**src/rtl/muldiv_sequencer.sv**
```systemverilog
// muldiv_sequencer
//   Iterative unsigned MULTU/DIVU engine that also owns the HI/LO registers
//   of the pipelined core. It runs one radix-2 step per clock, so each
//   operation takes WIDTH RUN cycles followed by a single DONE cycle.
//
//   state | meaning
//   ------+------------------------------------------------------------
//   IDLE  | no operation in flight; hi/lo hold the last result
//   RUN   | one multiply/divide step per clock; busy=1
//   DONE  | hi/lo were just committed; done=1; a new start is accepted
//
// Ports
//   clk            rising-edge clock
//   rst            asynchronous, active-low reset
//   start          qualified mul/div issue from EX
//   mul0_div1_sel  0 = MULTU, 1 = DIVU (sampled with start)
//   op_a, op_b     multiplicand/dividend and multiplier/divisor (sampled with start)
//   hilo_rd        MFHI/MFLO in EX wants HI/LO
//   busy           high while in RUN
//   done           one-cycle pulse when hi/lo have just been updated
//   stall_req      freeze F/D and bubble E while RUN sees a read or a new op
//   hi, lo         product[2W-1:W]/remainder and product[W-1:0]/quotient
module muldiv_sequencer #(
  parameter int WIDTH = 32,
  parameter int CNT_W = 6
) (
  input  logic             clk,
  input  logic             rst,
  input  logic             start,
  input  logic             mul0_div1_sel,
  input  logic [WIDTH-1:0] op_a,
  input  logic [WIDTH-1:0] op_b,
  input  logic             hilo_rd,
  output logic             busy,
  output logic             done,
  output logic             stall_req,
  output logic [WIDTH-1:0] hi,
  output logic [WIDTH-1:0] lo
);

  localparam logic [CNT_W-1:0] LAST_CNT = CNT_W'(WIDTH - 1);

  typedef enum logic [1:0] {
    S_IDLE = 2'd0,
    S_RUN  = 2'd1,
    S_DONE = 2'd2
  } state_t;

  state_t           state, state_nxt;
  logic             accept;
  logic             last_step;
  logic [CNT_W-1:0] cnt;
  logic             is_div;
  // multiplicand for MULTU, divisor for DIVU
  logic [WIDTH-1:0] operand;
  // MULTU: {upper partial product, remaining multiplier bits}
  // DIVU:  {partial remainder, dividend/quotient shift register}
  logic [WIDTH-1:0] acc_hi, acc_lo;
  logic [WIDTH-1:0] step_hi, step_lo;
  logic [WIDTH:0]   mul_sum;
  logic [WIDTH:0]   rem_sh;
  logic             rem_ge;
  logic [WIDTH-1:0] hi_q, lo_q;

  assign last_step = (cnt == LAST_CNT);

  always_ff @(posedge clk or negedge rst) begin
    if (!rst) state <= S_IDLE;
    else      state <= state_nxt;
  end

  always_comb begin
    state_nxt = state;
    busy      = 1'b0;
    done      = 1'b0;
    accept    = 1'b0;
    case (state)
      S_IDLE: begin
        if (start) begin
          accept    = 1'b1;
          state_nxt = S_RUN;
        end
      end
      S_RUN: begin
        busy = 1'b1;
        if (last_step) state_nxt = S_DONE;
      end
      S_DONE: begin
        done = 1'b1;
        if (start) begin
          accept    = 1'b1;
          state_nxt = S_RUN;
        end else begin
          state_nxt = S_IDLE;
        end
      end
      default: state_nxt = S_IDLE;
    endcase
  end

  assign stall_req = busy & (hilo_rd | start);

  // One radix-2 step. The multiply keeps the adder carry as the new top bit
  // of the shifted accumulator; the divide compares at WIDTH+1 bits so the
  // bit shifted out of the remainder is not lost. When the compare passes the
  // true difference is below the divisor, so a WIDTH-bit subtract is exact.
  always_comb begin
    mul_sum = {1'b0, acc_hi} + (acc_lo[0] ? {1'b0, operand} : '0);
    rem_sh  = {acc_hi, acc_lo[WIDTH-1]};
    rem_ge  = (rem_sh >= {1'b0, operand});
    if (is_div) begin
      step_hi = rem_ge ? (rem_sh[WIDTH-1:0] - operand) : rem_sh[WIDTH-1:0];
      step_lo = {acc_lo[WIDTH-2:0], rem_ge};
    end else begin
      step_hi = mul_sum[WIDTH:1];
      step_lo = {mul_sum[0], acc_lo[WIDTH-1:1]};
    end
  end

  // The working accumulators are separate from hi/lo so a new operation
  // cannot disturb the previous result before its own commit.
  always_ff @(posedge clk or negedge rst) begin
    if (!rst) begin
      cnt     <= '0;
      is_div  <= 1'b0;
      operand <= '0;
      acc_hi  <= '0;
      acc_lo  <= '0;
      hi_q    <= '0;
      lo_q    <= '0;
    end else if (accept) begin
      cnt     <= '0;
      is_div  <= mul0_div1_sel;
      operand <= mul0_div1_sel ? op_b : op_a;
      acc_hi  <= '0;
      acc_lo  <= mul0_div1_sel ? op_a : op_b;
    end else if (busy) begin
      acc_hi <= step_hi;
      acc_lo <= step_lo;
      if (last_step) begin
        hi_q <= step_hi;
        lo_q <= step_lo;
      end else begin
        cnt <= cnt + 1'b1;
      end
    end
  end

  assign hi = hi_q;
  assign lo = lo_q;

endmodule

```
**config.mk**
```make
export PLATFORM = asap7
export DESIGN_NAME = muldiv_sequencer
export DESIGN_NICKNAME = d
export VERILOG_FILES = /design/src/rtl/muldiv_sequencer.sv
export SDC_FILE = /design/constraint.sdc
export NUM_CORES = 1
export LEC_CHECK = 0
export ABC_AREA = 1
export BUFFER_PORTS_ARGS = -buffer_cell BUFx2_ASAP7_75t_R
export CORE_ASPECT_RATIO = 0.9
export CORE_MARGIN = 1
export CORE_UTILIZATION = 35
export CORNER = TC
export CTS_CLUSTER_DIAMETER = 8
export DETAILED_ROUTE_END_ITERATION = 10
export SYNTH_ARGS = -nofsm -noshare
export SYNTH_HDL_FRONTEND = slang
export SYNTH_SLANG_ARGS = --single-unit
```
**constraint.sdc**
```tcl
# times in ps, capacitances in fF
create_clock -name clk -period 530 [get_ports clk]
set_input_delay 53 -clock clk [delete_from_list [all_inputs] [get_ports clk]]
set_output_delay 53 -clock clk [all_outputs]
set_load 2 [all_outputs]
```
==> flow_summary.toml, run 1 <==
[critical_path]
crit_top_cell = "NOR2x1"
cp_slowest_cell = "DFFASRHQNx1"
crit_required_ps = 602
critPathMaxFanout = 41
endpoint_kind = "register"
arrival_ps = 542
path_class = "reg -> reg"
cp_top_family = "simple AND/OR/NAND/NOR gates"
critPathLaunchType = "register"
path_buf_inv = 4
slowest_delay_ps = 70
crit_chain = "BUFx10 > NOR2x1 > XOR2x2 > INVx1 > NOR2x1 > NAND2x1 > NOR2x1 > INVx2 > NOR2x1 > NAND2x1 > INVx2 > OAI21x1 > AOI21x1 > AOI21x1 > OAI21x1"

[layout]
design_area_um2 = 264.9
syn2layout_area_growth_pct = 11.59
drive_gt1_share_pct = 23.58
nNetsFinal = 2353
antenna_cells = 0
register_area_um2 = 64.06
multi_input_area_um2 = 150.8
n_fill_cell = 3516
fin_util_pct = 39.38

[synth]
async_flop_share_pct = 100.0
synth_cell_types = 41
ys_ff_latch = 169
synthesis.area_um2 = 237.4
synth.area.top_cells = "DFFASRHQNx1, NOR2x1, AOI21x1"
syn_area_per_cell_um2 = 0.1179
synth.yosys.seq_area_share_pct = 26.98
yosysTopAreaCellShare_pct = 26.98
netlist.top_cell.by_area = "DFFASRHQNx1"
synthCells = 2014
ys_warn_count = 1
ys.flop_type = "DFFASRHQNx1"

[worst_hold_path]
min_path_type = "in -> async"

[outcome]
status = "completed"

[clocking]
numCtsBuffers = 17
path_clk_slew_ps = 18
clk_latency_ps = 87
clock-sinks = 169
clk_path_buf_depth = 2
cts_tree = "built"
cts.repair.resized = 0
cts_setup_buffers = 0
h-tree-depth = 4
cts_hold_buffers = 18
cts-root-buf = "BUFx8"

[sta]
rsz0062_at_grt = "false"
slew_viol_final = 0
timing.final.crit_share_pct = 88.77
maxSlewHeadroom_pct = 17.94
max_freq_mhz = 2125
worst_hold_slack_ps = 3.601
period_minus_slack_ps = 470.5
worst_slew_pin_slew_ps = 262.6
setup_viol = 0
final_hold_viol_count = 0
fin_skew_ps = 10.80
fin_tns_setup_ps = 0

[detailed_routing]
route.vias.total = 18370
via_per_inst = 7.283
drt_iter0_markers = 316
dr.max_layer_used = "M5"
avgRoutedWirePerCell_um = 2.477
detail-route-antenna-nets = 0
route.m4.wl_um = 633
m2_length_um = 2554
drc_errors = 0
wl_um = 6246
dr.pass1.iters = 4
wl_m3_um = 2947

[floorplanning]
fp-row-count = 91
core-area_um2 = 672.7
io_pins = 136
fp.dieW_um = 29.45
die_h_um = 26.71
die_area_um2 = 786.6
initial_core_util_pct = 35.29

[run]
drv_cap = 0

[global_route]
grt-ovfl-total = 0
first_global_vias = 16560
grt_pass1_wl_um = 9393
grt_usage_pct = 9.663
grt_start_max_net_pins = 92

[place]
placed_cell_area_um2 = 256.0
hpwlAfterDp_um = 4953
gp_congestion = 0.6281
portBuffers = 135

[power]
ir_worst_vdd_mv = 4.111
power_density_nw_per_um2 = 17570
p_leak_nw = 188.1
-- stage by stage --
step	cells	total power, mW	setup slack [ps]
floorplan	2182	3.770	105.5
global placement	2473	4.193	66.57
detailed placement	2473	4.208	62.05
CTS	2522	4.649	56.57
global route	2522	4.842	36.06
finish	2522	4.654	59.50
-- registers in the layout, summed over array words and instances, names as in the netlist --
name and flops:
acc_lo 32, lo 32, operand 32, state 2
hi 32, cnt 6, acc_hi 32, is_div 1
-- synth_stat cells, drive strengths merged, types with 17 or more instances --
cell type,instances
AO21,117
OA21,119
XOR2,72
NOR2,287
AOI21,185
INV,320
AO221,26
NAND2,238
OAI21,167
OR2,22
AND2,48
AO22,22
OR3,17
BUF,99
DFFASRHQN,169
AND3,19
XNOR2,25
-- worst register-to-register path, stage by stage (launching register included) --
cell and delay, ps:
DFFASRHQNx1 70, BUFx10 39, NOR2x1 60, XOR2x2 37, INVx1 23, NOR2x1 30, NAND2x1 34, NOR2x1 28
INVx2 16, NOR2x1 13, NAND2x1 20, INVx2 14, OAI21x1 15, AOI21x1 16, AOI21x1 31, OAI21x1 13
-- layer usage --
metal  vias to the layer above  global-route usage, %
M1                        6841                      -
M2                       10310                  24.01
M3                        1110                  18.82
M4                         109                  2.750
M5                           0                  1.581
M6                           0                      0
M7                           -                      0
-- logic make-up after synthesis --
kind of cell,count (synthesis),share of synthesized area [%]
AO/OA/AOI/OAI,675,31.85
AND/OR/NAND/NOR,647,24.72
buffers and inverters,419,9.469
flip-flops,169,26.98
XOR/XNOR,97,6.559
adder cells (fa/ha/maj),6,0.3930
other,1,0.01842
-- power breakdown --
group	switching, mW	internal, mW	leakage [nW]	total (mW)
clock	0.186	0.242	10.6	0.429
combinational	2.06	1.32	149	3.38
sequential	0.222	0.626	28.0	0.848
total	2.46	2.19	188	4.65
-- layout make-up --
cell class / instances / share of cell area [%]
timing repair buffer: 180 / 5.360
inverter: 320 / 5.349
multi-input combinational: 1425 / 56.93
tap: 228 / 2.509
clock buffer: 19 / 2.146
sequential: 169 / 24.18
clock inverter: 12 / 0.7319
tie: 169 / 2.790
-- path summary, 6_finish.rpt --
kind,startpoint,slack (ps),cells after the start,end
max,acc_lo[0],60,15,acc_hi[31]
min,rst,4,3,lo[7]
max reg2reg,acc_lo[0],60,15,acc_hi[31]
min reg2reg,hi[2],57,1,hi[2]
max in group asynchronous,rst,398,4,lo[1]
min in group clk,op_b[4],6,4,operand[4]
-- cells in the final DEF (no fill, tap or decap), types with 117 or more instances in the layout --
cell / instances
NAND2x1: 232
OAI21x1: 167
TIEHIx1: 169
BUFx2: 152
NOR2x1: 278
AOI21x1: 185
DFFASRHQNx1: 169
AO21x1: 117
INVx1: 310
OA21x2: 119
No activity file was read; power rests on OpenSTA's default activity.
==> inputs of run 2 (changes only) <==
- clock period: 530 -> 550 ps (I/O delays scaled with it)
==> run 2 against run 1 <==
  * Utilization fell by 0.14 points
  * Worst hold slack got worse by 1.5 ps
  * First-iteration DRC count fell by 5.4%
  * Sequential share of layout area rose by 0.087 points
  * Via count rose by 0.76%
  * Sequential power fell by 3.7%
  * Fmax fell by 0.87%
  * Clock skew rose by 4.1 ps
  * Total power fell by 3.5%
==> flow_summary.toml, run 2 (synthesized netlist as in run 1, its figures left out) <==
[clocking]
cts_setup_buffers = 0
path_clk_slew_ps = 15
clock-sinks = 169
clk_path_buf_depth = 2
numCtsBuffers = 17
cts_tree = "built"
cts-root-buf = "BUFx8"
h-tree-depth = 4
clk_latency_ps = 90

[global_route]
grtUsagem4_pct = 2.632
top_usage_layer = "M2"
first_global_vias = 16360
grt-ovfl-total = 0
m3_usage_pct = 18.95
grt_usage_pct = 9.700
gr-usage-m2_pct = 23.95
grt_start_max_net_pins = 92
grt_pass1_wl_um = 9362

[sta]
timing.final.crit_share_pct = 86.29
fin_skew_ps = 14.92
max_freq_mhz = 2107
maxSlewHeadroom_pct = 18.14
worst_slack_ps = 75.38
final_hold_viol_count = 0
slew_viol_final = 0
period_minus_slack_ps = 474.6
setup_viol = 0
fin_tns_setup_ps = 0
worst_slew_pin_slew_ps = 261.9
rsz0062_at_grt = "false"

[critical_path]
cp_top_family = "compound AO/OA/AOI/OAI gates"
crit_chain = "INVx1 > NAND2x1 > AOI21x1 > AOI21x1 > INVx1 > AOI21x1 > OAI21x1 > OAI21x1 > NAND2x2 > INVx4 > OA21x2 > AOI21x1 > OAI21x1"
r2r_setup_slack_ps = 75
path_class = "reg -> reg"
critPathLaunchType = "register"
critPathMaxFanout = 29
path_buf_inv = 3
slowest_delay_ps = 88
cp_slowest_cell = "DFFASRHQNx1"
r2r_cells = 13
path_depth = 13
crit_required_ps = 606
arrival_ps = 530
crit_top_cell = "AOI21x1"
endpoint_kind = "register"

[layout]
antenna_cells = 0
nNetsFinal = 2346
n_fill_cell = 3509
final_cell_mix = "INVx1, NOR2x1, NAND2x1"
syn2layout_area_growth_pct = 11.19
drive_gt1_share_pct = 23.38
design_area_um2 = 264.0
final_common_cell = "INVx1"
final_cells = 2516

[power]
ir_worst_vdd_mv = 6.404
power_density_nw_per_um2 = 17010
finalPower_mw = 4.489
p_leak_nw = 186.8

[detailed_routing]
drc_errors = 0
route.vias.total = 18510
dr.pass1.iters = 4
detail-route-antenna-nets = 0
via_per_inst = 7.356
wl_um = 6268
drt_iter0_markers = 299
avgRoutedWirePerCell_um = 2.491

[floorplanning]
io_pins = 136
fp.dieW_um = 29.45
initial_core_util_pct = 35.29
core-area_um2 = 672.7
die_area_um2 = 786.6
fp-row-count = 91
die_h_um = 26.71

[place]
placed_cell_area_um2 = 255.7
dpl.cell_count = 2472
gp_congestion = 0.6423
pre_cts_ws_ps = 77.74
portBuffers = 135
hpwlAfterDp_um = 4935

[worst_hold_path]
min_path_type = "in -> async"

[outcome]
status = "completed"

[run]
drv_cap = 0
run 2: cell types whose count changed in the layout (fill, tap and decap cells not counted):
cell	delta
BUFx3	+1
BUFx2	-4
BUFx8	+2
INVx5	+1
CKINVDCx5p33	-1
INVx6	-1
BUFx10	-3
INVx8	-1
run 2: cell type report:
| cell class | instances | area, um2 | share of cell area, % |
|---|---|---|---|
| multi-input cells | 1425 | 150.8 | 57.14 |
| inverters | 320 | 14.17 | 5.368 |
| clock buffers | 22 | 5.978 | 2.264 |
| repair buffers | 173 | 13.44 | 5.092 |
| well taps | 228 | 6.648 | 2.519 |
| clock inverters | 10 | 1.458 | 0.5523 |
| flip-flops and latches | 169 | 64.06 | 24.27 |
| tie cells | 169 | 7.392 | 2.800 |
run 2: metal layers:
metal  wire (um)  vias up  part of all wire [%]
M1             -     6827                     -
M2          2550    10400                    41
M3          2991     1167                    48
M4           601      114                   9.6
M5           124        0                   2.0
M6             0        0                     0
M7             0        -                     0
run 2: metrics by stage:
stage	hold slack [ps]	utilization [%]
floorplan	33.84	-
global route	0.8042	39.24
finish	2.137	39.24
global placement	57.22	38.01
detailed placement	57.31	38.01
CTS	2.257	39.24
run 2: path summary, 6_finish.rpt:
path                                 start           to
worst max-delay path            acc_hi[17]   acc_hi[13]
worst min-delay path                   rst        hi[6]
worst max register to register  acc_hi[17]   acc_hi[13]
worst min register to register       hi[2]        hi[2]
max in group asynchronous              rst  operand[30]
min in group clk                  op_a[28]  operand[28]
run 2: what timing repair did:
action	CTS	global route
hold buffers	12	0
gates resized for setup	0	0
hold endpoints to repair	51	0
run 2: where the power goes:
part           leakage [nW]  internal [mW]  switching (mW)  total, mW
logic                   148           1.27            1.99       3.26
clock network          10.6          0.238           0.173      0.412
registers              28.0          0.603           0.214      0.817
run 2: worst reg2reg max path: stages, from the launching register on:
cell and delay [ps]:
DFFASRHQNx1 88, INVx1 42, NAND2x1 31, AOI21x1 22, AOI21x1 20, INVx1 13, AOI21x1 15, OAI21x1 18
OAI21x1 28, NAND2x2 30, INVx4 50, OA21x2 52, AOI21x1 17, OAI21x1 16
==> inputs of run 3 (changes only) <==
- CORE_UTILIZATION: 35 -> 60
- PLACE_DENSITY: unset -> 0.81
==> run 3 against run 2 <==
  * Sequential share of layout area increased by 0.35 points
  * Count of clock-buffer cells in the layout decreased by 1
  * Worst hold slack improved by 3.2 ps
  * Clock power decreased by 25%
  * Critical path type unchanged
  * Largest power group unchanged
==> flow_summary.toml, run 3 (synthesized netlist as in run 1, its figures left out) <==
[outcome]
status = "completed"

[critical_path]
worstReg2RegStart = "acc_lo[0]"
critPathLaunchType = "register"
r2r_cells = 15
critPathMaxFanout = 30
slowest_delay_ps = 94
path_class = "reg -> reg"
endpoint = "acc_hi[31]"
reg2reg_to = "acc_hi[31]"
path_buf_inv = 4
r2r_setup_slack_ps = 70
startpoint = "acc_lo[0]"
cp_slowest_cell = "DFFASRHQNx1"
cp_top_family = "simple AND/OR/NAND/NOR gates"
path_depth = 15
crit_chain = "BUFx6f > NOR2x1 > XOR2x2 > INVx1 > NOR2x1 > NAND2x1 > NOR2x1 > INVx2 > NOR2x1 > NAND2x1 > INVx2 > OAI21x1 > AOI21x1 > AOI21x1 > OAI21x1"
crit_top_cell = "NOR2x1"
arrival_ps = 560
endpoint_kind = "register"
crit_required_ps = 630

[floorplanning]
fp-row-count = 69
fp.dieW_um = 22.97
core-area_um2 = 389.3
initial_core_util_pct = 60.98
die_area_um2 = 479.4
io_pins = 136
die_h_um = 20.87

[clocking]
cts.repair.resized = 0
h-tree-depth = 4
cts_tree = "built"
clock-sinks = 169
numCtsBuffers = 17
path_clk_slew_ps = 20
cts-root-buf = "BUFx4"
clk_latency_ps = 91
clk_path_buf_depth = 2

[sta]
maxSlewHeadroom_pct = 20.04
max_freq_mhz = 2082
period_minus_slack_ps = 480.4
slew_viol_final = 0
worst_slew_pin_slew_ps = 255.9
fin_tns_setup_ps = 0
rsz0062_at_grt = "false"
timing.final.crit_share_pct = 87.34
final_hold_viol_count = 0
setup_viol = 0
fin_skew_ps = 7.161

[global_route]
grt_usage_pct = 14.37
grt_start_max_net_pins = 92
first_global_vias = 16810
grt_pass1_wl_um = 8842
grt-ovfl-total = 0

[layout]
final_common_cell = "INVx1"
nNetsFinal = 2359
antenna_cells = 0
drive_gt1_share_pct = 23.78
syn2layout_area_growth_pct = 9.623
final_cells = 2438
final_cell_mix = "INVx1, NOR2x1, NAND2x1"

[detailed_routing]
via_per_inst = 7.663
dr.pass1.iters = 4
detail-route-antenna-nets = 0
avgRoutedWirePerCell_um = 2.337
drc_errors = 0
route.vias.total = 18680
wl_um = 5697
drt_iter0_markers = 360

[worst_hold_path]
hold_depth = 3
min_path_type = "in -> reg"

[place]
portBuffers = 135
hpwlAfterDp_um = 4495
dpl.cell_count = 2376
gp_congestion = 0.6784

[power]
power_density_nw_per_um2 = 16800
ir_worst_vdd_mv = 7.029
p_leak_nw = 183.6

[run]
drv_cap = 0
==> run 3: stage by stage <==
| step | utilization, % | worst slack (ps) | instance area, um2 | hold WS (ps) | total power, mW |
|---|---|---|---|---|---|
| 3_3_place_gp | 64.85 | 93.50 | 252.5 | 56.83 | 3.972 |
| 5_1_grt | 66.85 | 56.62 | 260.3 | 0.0001735 | 4.525 |
| 2_1_floorplan | - | 125.5 | 244.8 | 33.84 | 3.633 |
| 3_5_place_dp | 64.85 | 83.43 | 252.5 | 57.74 | 4.012 |
| 6_report | 66.85 | 69.63 | 260.3 | 5.296 | 4.372 |
| 4_1_cts | 66.78 | 78.35 | 260.0 | 0.8915 | 4.337 |
==> run 3: how the worst min path moves through the flow <==
stage,from,endpoint,slack (ps)
after floorplan,rst,acc_hi[0],34
after global placement,hi[2],hi[2],57
after detailed placement,hi[2],hi[2],58
after CTS,op_a[0],operand[0],0.9
after global routing,op_a[21],operand[21],0.0002
final,op_a[17],operand[17],5
==> run 3: repair_timing <==
action,CTS,global route
hold buffers,27,4
endpoints found under the hold margin,52,7
setup buffers,0,0
setup endpoints to repair,0,0
==> run 3: routing by layer <==
layer | routed length, um | part of all wire [%] | global-route usage, %
M7 | 0 | 0 | 0
M4 | 876 | 15 | 5.259
M3 | 2667 | 47 | 27.80
M6 | 1 | 0.018 | 0
M2 | 2032 | 36 | 34.93
M5 | 119 | 2.1 | 2.412
==> run 3: final cells by class <==
cell class / instances / area, um2
tap: 138 / 4.024
clock inverter: 10 / 1.618
sequential: 169 / 64.06
multi-input combinational: 1425 / 150.8
tie: 169 / 7.392
timing repair buffer: 186 / 14.24
clock buffer: 21 / 3.922
fill: 2029 / 129.1
inverter: 320 / 14.17
==> run 3: where the power goes <==
group / internal (mW) / switching, mW
Clock: 0.156 / 0.154
Sequential: 0.601 / 0.225
Combinational: 1.27 / 1.96
==> run 3: tightest hold or removal path, cell delays in order <==
cell    delay [ps]
BUFx2           16
OR2x2           21
AO22x1          19
